[src/rtl/fcml_pwm_pkg.sv]
// fcml_pwm_pkg: shared widths, carrier mode enum, config record and span helper for the DPWM ramp generator
package fcml_pwm_pkg;
  localparam int RAMP_W = 11;
  localparam int CNT_W = 12;
  typedef enum logic {MODE_SAW = 1'b0, MODE_TRI = 1'b1} mode_t;
  typedef struct packed {
    logic [RAMP_W-1:0] period;
    logic [CNT_W-1:0] shift;
    mode_t mode;
    logic shsel;
  } cfg_t;
  function automatic logic [CNT_W-1:0] span(input logic [RAMP_W-1:0] p, input mode_t m);
    return m == MODE_TRI ? {p, 1'b0} : {1'b0, p};
  endfunction
endpackage

[src/rtl/ramp_fold.sv]
// ramp_fold: combinational fold of a counter position (pos, period, mode) into the 11-bit sawtooth/triangle value
module ramp_fold
  import fcml_pwm_pkg::*;
(
  input  logic [CNT_W-1:0]  pos,
  input  logic [RAMP_W-1:0] period,
  input  mode_t             mode,
  output logic [RAMP_W-1:0] value
);
  always_comb value = (mode == MODE_TRI && pos > {1'b0, period}) ? RAMP_W'({period, 1'b0} - pos) : pos[RAMP_W-1:0];
endmodule

[src/rtl/ramp_gen.sv]
// ramp_gen: registered carrier ramp, shifted ramp, shflag/sync/cfg_err; config staged in a pending set and applied at wrap
module ramp_gen
  import fcml_pwm_pkg::*;
#(
  parameter logic [RAMP_W-1:0] DEF_PERIOD = 11'd1000
) (
  input  logic              clk,
  input  logic              rst,
  input  logic              en,
  input  logic              cfg_wr,
  input  logic [RAMP_W-1:0] period_in,
  input  logic [CNT_W-1:0]  shift_in,
  input  logic              mode_in,
  input  logic              shsel_in,
  output logic [RAMP_W-1:0] ramp_ref,
  output logic [RAMP_W-1:0] ramp_ref_s,
  output logic              shflag,
  output logic              sync,
  output logic              cfg_err
);
  localparam cfg_t DEF_CFG = '{period: DEF_PERIOD, shift: '0, mode: MODE_SAW, shsel: 1'b0};
  cfg_t act, pend, req, act_nxt;
  logic [CNT_W-1:0] cnt, cnt_nxt, len_nxt, ph_nxt;
  logic [CNT_W:0] ph_sum;
  logic [RAMP_W-1:0] ref_val, s_val;
  logic req_ok, wrap;
  always_comb begin
    req = '{period: period_in, shift: shift_in, mode: mode_t'(mode_in), shsel: shsel_in};
    req_ok = period_in >= 11'd2 && shift_in < span(period_in, mode_t'(mode_in));
    wrap = en && cnt == span(act.period, act.mode) - 12'd1;
    act_nxt = wrap ? (cfg_wr && req_ok ? req : pend) : act;
    len_nxt = span(act_nxt.period, act_nxt.mode);
    cnt_nxt = wrap ? '0 : cnt + {{(CNT_W-1){1'b0}}, en};
    ph_sum = {1'b0, cnt_nxt} + {1'b0, act_nxt.shift};
    ph_nxt = ph_sum >= {1'b0, len_nxt} ? CNT_W'(ph_sum - {1'b0, len_nxt}) : ph_sum[CNT_W-1:0];
  end
  ramp_fold u_ref (.pos(cnt_nxt), .period(act_nxt.period), .mode(act_nxt.mode), .value(ref_val));
  ramp_fold u_shf (.pos(ph_nxt), .period(act_nxt.period), .mode(act_nxt.mode), .value(s_val));
  always_ff @(posedge clk or negedge rst) begin
    if (!rst) begin
      cnt <= '0;
      act <= DEF_CFG;
      pend <= DEF_CFG;
      ramp_ref <= '0;
      ramp_ref_s <= '0;
      shflag <= 1'b0;
      sync <= 1'b1;
      cfg_err <= 1'b0;
    end else begin
      cnt <= cnt_nxt;
      act <= act_nxt;
      pend <= cfg_wr && req_ok ? req : pend;
      ramp_ref <= ref_val;
      ramp_ref_s <= s_val;
      shflag <= act_nxt.shsel;
      sync <= cnt_nxt == '0;
      cfg_err <= cfg_wr && !req_ok;
    end
  end
endmodule

[config.mk]
export PLATFORM = ihp-sg13g2
export DESIGN_NAME = ramp_gen
export DESIGN_NICKNAME = d
export VERILOG_FILES = /design/src/rtl/fcml_pwm_pkg.sv /design/src/rtl/ramp_fold.sv /design/src/rtl/ramp_gen.sv
export SDC_FILE = /design/constraint.sdc
export NUM_CORES = 1
export LEC_CHECK = 0
export BUFFER_PORTS_ARGS = -buffer_cell sg13g2_buf_2
export CELL_PAD_IN_SITES_DETAIL_PLACEMENT = 1
export CELL_PAD_IN_SITES_GLOBAL_PLACEMENT = 1
export CORE_UTILIZATION = 49
export DETAILED_ROUTE_END_ITERATION = 12
export GPL_TIMING_DRIVEN = 0
export PLACE_DENSITY_LB_ADDON = 0.25
export SETUP_SLACK_MARGIN = 0.2
export SKIP_CTS_REPAIR_TIMING = 1
export SLEW_MARGIN = 15
export SYNTH_ARGS = -nofsm -noshare
export SYNTH_HDL_FRONTEND = slang
export SYNTH_SLANG_ARGS = --single-unit
[constraint.sdc]
create_clock -name clk -period 5.3 [get_ports clk]
set_input_delay 0 -clock clk [delete_from_list [all_inputs] [get_ports clk]]
set_output_delay 0 -clock clk [all_outputs]
set_load 0.02 [all_outputs]
==> metrics.yaml, run 1 <==
status: "complete, but fails checks"
violations: "max-fanout violations"
synth-main-ff-cell: "sg13g2_dfrbpq_1"
dieWidth_um: 214
fp.dieH_um: 214
metal4WireLength_mm: 4.12
grt_setup_unrepaired: "no"
fillCellCount: 2247
via_count: 9959
layout.area.seq_um2: 4160
length_of_the_first_detailed_routing_pass_in_iterations: 5
crit_family: "simple AND/OR/NAND/NOR gates"
number_of_max_slew_violations_in_the_final_report: 0
postPlaceCellArea_um2: 16600
ys_seq_elements: 85
yosysTopAreaCellShare_pct: 26.5
antenna_cells_inserted: 0
holdPathStages: 2
fraction_of_final_layout_cells_sized_beyond_drive_strength_1_pct: 14.6
number_of_standard_cells_after_synthesis: 1189
postSynthNetCount: 1218
core_area_um2: 31000
pre_cts_ws_ns: -0.518
num-nets-final: 1426
worst_path_most_repeated_cell: "sg13g2_buf_1"
final-hold-violation-count: 0
final_period_minus_worst_setup_slack_ns: 5.05
wl_mm: 47.7
critical-path-max-stage-delay_ns: 0.23
arrival_ns: 5.21
min-delay-path-class: "in2reg"
worst_slack_ns: 0.252
setup_viol_count_final: 0
syn_area_per_cell_um2: 13.2
synth_most_common_cell: "sg13g2_nand2_1"
worst_slew_pin_slew_ns: 0.409
final_min_period_over_clock_period_pct: 95.2
cts_buffers: 17
port-buffer-count: 44
tritoncts: "done"
routedLengthmetal2_mm: 23.1
tap_cells: 0
netlist_area_um2: 15700
critPathRequiredTime_ns: 5.46
drtAntennaViolNets: 0
h_tree_lvls: 4
slew_headroom_pct: 83.7
postLayoutCellArea_um2: 18400
clk_pin_slew_ns: 0.03
clock_path_buffers: 2
detailroute.wirelength.metal3_mm: 20.5
gr-usage-all-layers_pct: 13.2
worst_setup_path_end_kind: "flip-flop"
post-route-util_pct: 59.3
setup_crit_path_kind: "reg2reg"
global_route_wire_length_before_repair_mm: 68.7
worst_hold_slack_ns: 0.00597
cp_num_cells: 39
design_power_total_w: 0.00384
grt.overflow.total: 0
vias_per_cell: 7.08
synth.area.top_cells: "sg13g2_dfrbpq_1 (27%), sg13g2_xnor2_1 (7.8%), sg13g2_mux2_1 (6.5%), sg13g2_o21ai_1 (5.3%), sg13g2_a21oi_1 (5.0%)"
yosys_warnings: 1
drt-initial-drc-count: 691
multiInputGateArea_um2: 10200
gpl.final_weighted_congestion: 0.503
std_cell_rows: 46
ctsRootBufferMaster: "sg13g2_buf_8"
synthDominantAreaCellType: "sg13g2_dfrbpq_1"
yosysSeqAreaShare_pct: 26.5
maxCapViolations: 0
pin_count_of_the_biggest_net_entering_global_routing: 17
clock-sinks: 85
crit_buf_inv: 17
clock-skew-final_ns: 0.00661
initial_core_util_pct: 50.5
fanout_violations: 1
grt_pass1_vias: 9581
critical_path_peak_fanout: 8
layout-area-overhead-vs-synth_pct: 17.4
die_area_um2: 45800
post_synth_num_cell_types: 36
start_kind: "flip-flop"
power.leakage_nw: 745
antenna_violations_before_repair: 0
post-dp-hpwl_mm: 36.6
highest_layer: "Metal5"
power.density_nw_per_um2: 208
pin_count: 54
post_drt_wl_per_cell_um: 33.9
rr_worst_depth: 39
remaining_drc_errors: 0
fmax_mhz: 198
synth_commonest_cells: "sg13g2_nand2_1 (93), sg13g2_nor2_1 (92), sg13g2_o21ai_1 (91), sg13g2_a21oi_1 (87), sg13g2_dfrbpq_1 (85)"
crit_path_top_delay_cell: "sg13g2_a221oi_1"
clk-insertion-delay-late_ns: 0.30
ir_worst_vdd_v: 0.00719
-- metrics by stage --
step           cells  setup TNS (ns)
2_1_floorplan   1189               0
3_3_place_gp    1233               0
3_5_place_dp    1302           -4.29
4_1_cts         1330           -4.72
5_1_grt         1406               0
6_report        1406               0
-- worst reg2reg max path: cells and delay by family, from the launching register on --
kind            cells  stage delay (ns)
buf+inv            17             1.60
xor+xnor            1             0.07
compound gates      6             0.86
mux                 1             0.15
flops               1             0.18
simple gates       14             2.06
-- area by class of cell --
| class | instances | area share [%] |
|---|---|---|
| Multi-Input combinational cell | 941 | 55.5 |
| Sequential cell | 85 | 22.6 |
| Timing Repair Buffer | 189 | 9.63 |
| Buffer | 108 | 6.20 |
| Clock buffer | 17 | 4.07 |
| Inverter | 55 | 1.68 |
| Clock inverter | 11 | 0.325 |
-- layer usage --
metal	vias up	global-route usage, %
Metal1	4659	-
Metal2	4803	32.5
Metal3	488	20.8
Metal4	9	0.858
Metal5	-	0
-- kinds of logic after synthesis --
group | count (synthesis) | synth area share [%]
AO/OA/AOI/OAI | 286 | 19.3
multiplexers | 56 | 6.48
flip-flops | 85 | 26.5
AND/OR/NAND/NOR | 495 | 28.9
XOR/XNOR | 104 | 9.62
buffers and inverters | 163 | 9.10
-- power breakdown --
| group | internal, W | switching (W) |
|---|---|---|
| Clock | 0.000458 | 0.000232 |
| Sequential | 0.00107 | 0.0000265 |
| Combinational | 0.000874 | 0.00117 |
-- final timing paths --
path                                        start                      end  slack [ns]
worst max-delay path            act[14]$_DFF_PN0_  ramp_ref_s[9]$_DFF_PN0_        0.25
worst min-delay path                  shift_in[7]        pend[9]$_DFF_PN0_       0.006
worst max register to register  act[14]$_DFF_PN0_  ramp_ref_s[9]$_DFF_PN0_        0.25
worst min register to register  pend[4]$_DFF_PN0_        pend[4]$_DFF_PN0_        0.31
max in group asynchronous                     rst         cnt[3]$_DFF_PN0_        4.42
min in group asynchronous                     rst    ramp_ref[3]$_DFF_PN0_        0.31
-- state kept, by name, indices dropped and copies added (netlist names) --
register / count
pend: 25
ramp_ref: 11
shflag: 1
cnt: 11
cfg_err: 1
ramp_ref_s: 11
act: 24
sync: 1
-- placed cells by master (no fill, tap or decap), types with 33 or more instances in the layout --
cell	netlist	final
sg13g2_buf_1	50	136
sg13g2_buf_2	31	100
sg13g2_nand2_1	93	91
sg13g2_o21ai_1	91	91
sg13g2_nor2_1	92	90
sg13g2_dfrbpq_1	85	85
sg13g2_xnor2_1	84	84
sg13g2_a21oi_1	87	78
sg13g2_inv_1	51	62
sg13g2_nand3_1	59	59
sg13g2_mux2_1	56	55
sg13g2_nand2b_1	48	48
sg13g2_a221oi_1	47	47
sg13g2_buf_4	18	35
sg13g2_a21o_1	34	33
(Power assumes the default switching activity.)
==> run 2, diff against run 1 <==
Settings changed: BUFFER_PORTS_ARGS -buffer_cell sg13g2_buf_2 to default, CORE_UTILIZATION 49 to 51, DONT_BUFFER_PORTS from default to 1, TNS_END_PERCENT from default to 30.
==> run 2 against run 1 <==
Compared with the run above:
- the flow still finishes with violations (max-fanout violations)
- global-route usage grew 0.13 points
- cell count decreased by 5.2%
- combinational power is 7% lower
- power down 2.8%
- first-iteration DRC count is 6.5% higher
- sequential share of layout area grew 0.68 points
- non-clock buffer count shrank 73
- critical endpoint is now ramp_ref_s[6]$_DFF_PN0_
- highest routed layer unchanged
==> metrics.yaml, run 2 (synthesized netlist as in run 1, its figures left out) <==
gpl.final_weighted_congestion: 0.508
holdPathStages: 2
worst_slew_pin_slew_ns: 0.418
worstHoldStart: "shift_in[11]"
metal4WireLength_mm: 3.12
grt.overflow.total: 0
power.leakage_nw: 741
wl_mm: 45.8
layout.area.seq_um2: 4160
largest_register: "pend"
largestRegisters: "pend (25), act (24)"
setup_crit_path_kind: "reg2reg"
antenna_cells_inserted: 0
violations: "max-fanout violations"
post-dp-hpwl_mm: 35.4
cts_buffers: 17
multiInputGateArea_um2: 10200
gr-usage-all-layers_pct: 13.4
fanout_violations: 2
number_of_max_slew_violations_in_the_final_report: 0
final_min_period_over_clock_period_pct: 92.9
pre_cts_ws_ns: -0.583
rr_worst_depth: 38
maxCapViolations: 0
tritoncts: "done"
fmax_mhz: 203
postPlaceCellArea_um2: 16100
worstHoldEndpoint: "pend[13]$_DFF_PN0_"
min-delay-path-class: "in2reg"
port-buffer-count: 0
via_count: 9533
die_area_um2: 44300
critPathRequiredTime_ns: 5.47
vias_per_cell: 7.15
grt_setup_unrepaired: "no"
start_kind: "flip-flop"
num-nets-final: 1353
layout.cells.most_common: "sg13g2_buf_1"
detailroute.wirelength.metal3_mm: 19.4
remaining_drc_errors: 0
antenna_violations_before_repair: 0
ctsRootBufferMaster: "sg13g2_buf_8"
power.density_nw_per_um2: 209
fp.dieH_um: 210
critical_path_peak_fanout: 8
dieWidth_um: 210
routedLengthmetal2_mm: 23.2
length_of_the_first_detailed_routing_pass_in_iterations: 5
layout-area-overhead-vs-synth_pct: 13.9
critical-path-max-stage-delay_ns: 0.27
timing.rr.start: "act[14]$_DFF_PN0_"
grt_pass1_vias: 9146
arrival_ns: 5.09
timing.setup.tns_ns: 0
fillCellCount: 2192
postLayoutCellArea_um2: 17900
mostFrequentLayoutCells: "sg13g2_buf_1 (109), sg13g2_nand2_1 (92), sg13g2_nor2_1 (92), sg13g2_o21ai_1 (91), sg13g2_dfrbpq_1 (85)"
final-hold-violation-count: 0
std_cell_rows: 46
clock-skew-final_ns: 0.00588
r2r_slack_ns: 0.38
status: "complete, but fails checks"
clk_pin_slew_ns: 0.03
tap_cells: 0
critical_path.reg2reg.endpoint: "ramp_ref_s[6]$_DFF_PN0_"
core_area_um2: 30400
worst_path_most_repeated_cell: "sg13g2_buf_4"
final_period_minus_worst_setup_slack_ns: 4.92
clock_path_buffers: 2
clk-insertion-delay-late_ns: 0.30
largest_register_ff_count: 25
pin_count_of_the_biggest_net_entering_global_routing: 86
drt-initial-drc-count: 736
worst_setup_path_end_kind: "flip-flop"
fraction_of_final_layout_cells_sized_beyond_drive_strength_1_pct: 11.1
drtAntennaViolNets: 0
setup_viol_count_final: 0
worst_slack_ns: 0.378
global_route_wire_length_before_repair_mm: 67.4
slew_headroom_pct: 83.3
h_tree_lvls: 4
crit_path_top_delay_cell: "sg13g2_a221oi_1"
initial_core_util_pct: 51.7
ir_worst_vdd_v: 0.00456
place_inst: 1243
post_route_insts_no_fill: 1333
clock-sinks: 85
post_drt_wl_per_cell_um: 34.3
pin_count: 54
==> run 2: worst max-delay path: cells and delay by family, from the launching register on <==
kind | cells | cell delay, ns
xor gates and xnor gates | 1 | 0.13
AOI/OAI and AO/OA | 12 | 1.49
buffers and inverters | 17 | 1.81
DFF | 1 | 0.18
and+or+nand+nor | 6 | 0.81
muxes | 2 | 0.35
==> run 2: stage by stage <==
stage / utilization [%] / hold slack [ns] / total power [W]
2_1_floorplan: - / 0.0970 / 0.00245
3_3_place_gp: 51.7 / 0.120 / 0.00279
3_5_place_dp: 52.9 / 0.134 / 0.00287
4_1_cts: 55.6 / -0.188 / 0.00357
5_1_grt: 58.8 / 0.00783 / 0.00392
6_report: 58.8 / 0.00865 / 0.00373
==> run 2: final cells by class <==
| cell class | count | area share (%) |
|---|---|---|
| Multi-Input combinational cell | 941 | 57.1 |
| Clock buffer | 17 | 4.19 |
| Buffer | 108 | 6.32 |
| Clock inverter | 11 | 0.335 |
| Sequential cell | 85 | 23.3 |
| Inverter | 55 | 1.74 |
| Timing Repair Buffer | 116 | 7.06 |
==> run 2: worst max-delay path by stage <==
stage	to	slack, ns	depth (start not counted)	start
CTS	ramp_ref_s[10]$_DFF_PN0_	-0.61	34	act[15]$_DFF_PN0_
floorplan	ramp_ref_s[9]$_DFF_PN0_	1.32	30	act[15]$_DFF_PN0_
global route	ramp_ref_s[9]$_DFF_PN0_	0.1	35	act[14]$_DFF_PN0_
finish	ramp_ref_s[6]$_DFF_PN0_	0.38	38	act[14]$_DFF_PN0_
detailed placement	ramp_ref_s[10]$_DFF_PN0_	-0.58	34	act[15]$_DFF_PN0_
global placement	ramp_ref_s[10]$_DFF_PN0_	0.46	28	act[15]$_DFF_PN0_
==> run 2: metal layers <==
metal | part of all wire (%) | vias up | GRT usage (%)
Metal1 | - | 4512 | -
Metal2 | 51 | 4635 | 33.8
Metal3 | 42 | 380 | 20.5
Metal4 | 6.8 | 6 | 0.670
Metal5 | 0.061 | - | 0
==> run 2: where the power goes <==
group | internal [W] | switching (W)
clock | 0.000458 | 0.000225
sequential | 0.00107 | 0.0000715
combinational | 0.000794 | 0.00111
==> run 3, diff against run 2 <==
Settings changed: ABC_AREA from default to 1, CORE_UTILIZATION 51 to 49.
==> run 3 against run 2 <==
Compared with the run above:
- the flow finishes with violations (negative hold slack, max-fanout violations)
- first-iteration DRC count down 43%
- clock power up 0.9%
- die area down 14%
- clock skew up 0.0017 ns
- sequential power about the same
- sequential cell count unchanged
- worst setup slack worse by 0.23 ns
- cell count down 9.7%
- sequential share of layout area up 3.9 points
- largest cell class unchanged
- largest power group unchanged
==> metrics.yaml, run 3 <==
status: "complete, but fails checks"
violations: "negative hold slack, max-fanout violations"
worst_slew_pin_slew_ns: 0.357
fp.dieH_um: 195
post_synth_mux_area_share_pct: 0.580
ys_seq_elements: 85
crit_path_start: "act[1]$_DFF_PN0_"
port-buffer-count: 0
place_inst: 1065
synth_simple_gate_area_share_pct: 38.4
mostFrequentLayoutCells: "sg13g2_nand2_1 (240), sg13g2_inv_1 (130), sg13g2_nor2_1 (104), sg13g2_buf_1 (84), sg13g2_dfrbpq_1 (84)"
worst_setup_path_end_kind: "flip-flop"
start_kind: "flip-flop"
power.density_nw_per_um2: 240
clk_pin_slew_ns: 0.03
critical_path.reg2reg.endpoint: "ramp_ref_s[7]$_DFF_PN0_"
maxCapViolations: 0
final_min_period_over_clock_period_pct: 97.1
power.combinational.fraction_pct: 49.9
slew_headroom_pct: 85.8
holdPathStages: 4
grt_setup_unrepaired: "yes"
clk-insertion-delay-late_ns: 0.30
synth_compound_gate_area_share_pct: 11.3
cellInternalPower_w: 0.00229
grt_pass1_vias: 6816
clock-skew-final_ns: 0.00763
fanout_violations: 2
postSynthNetCount: 1068
antenna_cells_inserted: 0
share_clk_of_total_power_pct: 18.8
synth_comb_area_leader: "simple AND/OR/NAND/NOR gates"
fmax_mhz: 194
yosys_warnings: 1
rr_worst_depth: 52
dieWidth_um: 195
largest_register: "pend"
global_route_wire_length_before_repair_mm: 44.7
design_power_total_w: 0.00368
critical_path_peak_fanout: 8
number_of_standard_cells_after_synthesis: 1039
layout-area-overhead-vs-synth_pct: 22.5
synth-main-ff-cell: "sg13g2_dfrbpq_1"
tritoncts: "done"
crit_buf_inv: 13
netlist_area_um2: 12500
synth_xor_xnor_area_share_pct: 5.92
initial_core_util_pct: 50.6
fraction_of_final_layout_cells_sized_beyond_drive_strength_1_pct: 17.6
vias_per_cell: 6.02
post_synth_num_cell_types: 37
power.switching_fraction_pct: 37.7
setup_viol_count_final: 0
post_drt_wl_per_cell_um: 27.2
core_area_um2: 24700
worstHoldEndpoint: "pend[24]$_DFF_PN0_"
gpl.final_weighted_congestion: 0.466
layout.cells.most_common: "sg13g2_nand2_1"
pin_count: 54
power.share.sequential_pct: 31.3
clock_path_buffers: 2
post-dp-hpwl_mm: 22.7
synth.area.top_cells: "sg13g2_dfrbpq_1 (33%), sg13g2_nand2_1 (16%), sg13g2_nor2_1 (6.4%), sg13g2_inv_1 (5.4%), sg13g2_xnor2_1 (4.9%)"
worst_slack_ns: 0.151
synth_commonest_cells: "sg13g2_nand2_1 (271), sg13g2_inv_1 (124), sg13g2_nor2_1 (110), sg13g2_dfrbpq_1 (85), sg13g2_nand3_1 (62)"
worstHoldStart: "period_in[10]"
yosysTopAreaCellShare_pct: 33.3
synthDominantAreaCellType: "sg13g2_dfrbpq_1"
final-hold-violation-count: 1
critical-path-max-stage-delay_ns: 0.22
largest_register_ff_count: 25
wl_mm: 32.8
synth_most_common_cell: "sg13g2_nand2_1"
die_area_um2: 37900
netSwitchingPower_w: 0.00139
via_count: 7246
ctsRootBufferMaster: "sg13g2_buf_8"
pre_cts_ws_ns: -1.64
timing.setup.tns_ns: 0
min-delay-path-class: "in2reg"
arrival_ns: 5.33
drt-initial-drc-count: 421
num-nets-final: 1224
ir_worst_vdd_v: 0.00487
pin_count_of_the_biggest_net_entering_global_routing: 86
grt.overflow.total: 0
length_of_the_first_detailed_routing_pass_in_iterations: 4
crit_family: "simple AND/OR/NAND/NOR gates"
setup_crit_path_kind: "reg2reg"
final_period_minus_worst_setup_slack_ns: 5.15
largestRegisters: "pend (25), act (24)"
number_of_max_slew_violations_in_the_final_report: 0
drtAntennaViolNets: 0
antenna_violations_before_repair: 0
gr-usage-all-layers_pct: 10.1
std_cell_rows: 41
cp_num_cells: 52
crit_path_top_delay_cell: "sg13g2_dfrbpq_2"
tap_cells: 0
h_tree_lvls: 4
post_route_insts_no_fill: 1204
power.leakage_nw: 549
cts_buffers: 17
syn_area_per_cell_um2: 12.0
clock-sinks: 85
timing.rr.start: "act[1]$_DFF_PN0_"
yosysSeqAreaShare_pct: 33.3
remaining_drc_errors: 0
r2r_slack_ns: 0.15
critPathRequiredTime_ns: 5.48
worst_hold_slack_ns: -0.00921
run 3: changes by cell type after synthesis, moves of 39 or more:
cell,previous run,this run
sg13g2_a221oi_1,47,1
sg13g2_buf_1,50,11
sg13g2_inv_1,51,124
sg13g2_mux2_1,56,4
sg13g2_nand2_1,93,271
sg13g2_nand2_2,2,41
sg13g2_xnor2_1,84,42
run 3: through the flow:
step | cell area, um2 | util, % | hold WS (ns)
final | 15300 | 62.0 | -0.00921
after global routing | 15300 | 62.0 | 0.0191
after CTS | 13500 | 54.7 | -0.247
after detailed placement | 12700 | 51.4 | 0.0886
after global placement | 12500 | 50.6 | 0.0817
after floorplan | 12500 | - | 0.0794
run 3: worst max path at each step:
stage	end	slack [ns]
finish	ramp_ref_s[7]$_DFF_PN0_	0.15
global route	ramp_ref_s[6]$_DFF_PN0_	-0.27
CTS	ramp_ref_s[7]$_DFF_PN0_	-1.68
detailed placement	ramp_ref_s[6]$_DFF_PN0_	-1.64
global placement	ramp_ref_s[7]$_DFF_PN0_	0.15
floorplan	ramp_ref_s[7]$_DFF_PN0_	1.10
run 3: final cells by class:
cell class                      count  area, um2
Sequential cell                    85       4170
Buffer                             38        619
Inverter                          134        771
Multi-Input combinational cell    782       7240
Fill cell                        1810       9380
Timing Repair Buffer              137       1710
Clock inverter                     11       59.9
Clock buffer                       17        749
run 3: power groups by stage:
| stage | Combinational, W | Clock (W) | Sequential [W] |
|---|---|---|---|
| 5_1_grt | 0.00203 | 0.000721 | 0.00116 |
| 6_report | 0.00184 | 0.000690 | 0.00115 |
| 3_3_place_gp | 0.00151 | 0 | 0.00116 |
| 3_5_place_dp | 0.00156 | 0 | 0.00116 |
| 2_1_floorplan | 0.00126 | 0 | 0.00114 |
| 4_1_cts | 0.00157 | 0.000691 | 0.00115 |
run 3: worst min-delay path, delay by kind of cell:
| family | cells | cell delay (ns) |
|---|---|---|
| compound gates | 1 | 0.08 |
| simple gates | 1 | 0.06 |
| buf+inv | 2 | 0.12 |
run 3: routing by layer:
| metal | up-vias | global-route usage [%] | wire, um |
|---|---|---|---|
| Metal5 | - | 0 | 0 |
| Metal4 | 0 | 0.127 | 1680 |
| Metal3 | 195 | 15.3 | 12900 |
| Metal2 | 3395 | 26.0 | 18200 |
| Metal1 | 3656 | - | - |
run 3: cell families (layout without fill, tap and decap cells):
family	after synthesis	after routing
muxes	4	4
buffers and inverters	172	337
and+or+nand+nor	584	584
xor gates and xnor gates	51	51
DFF	85	85
AOI/OAI and AO/OA	143	143
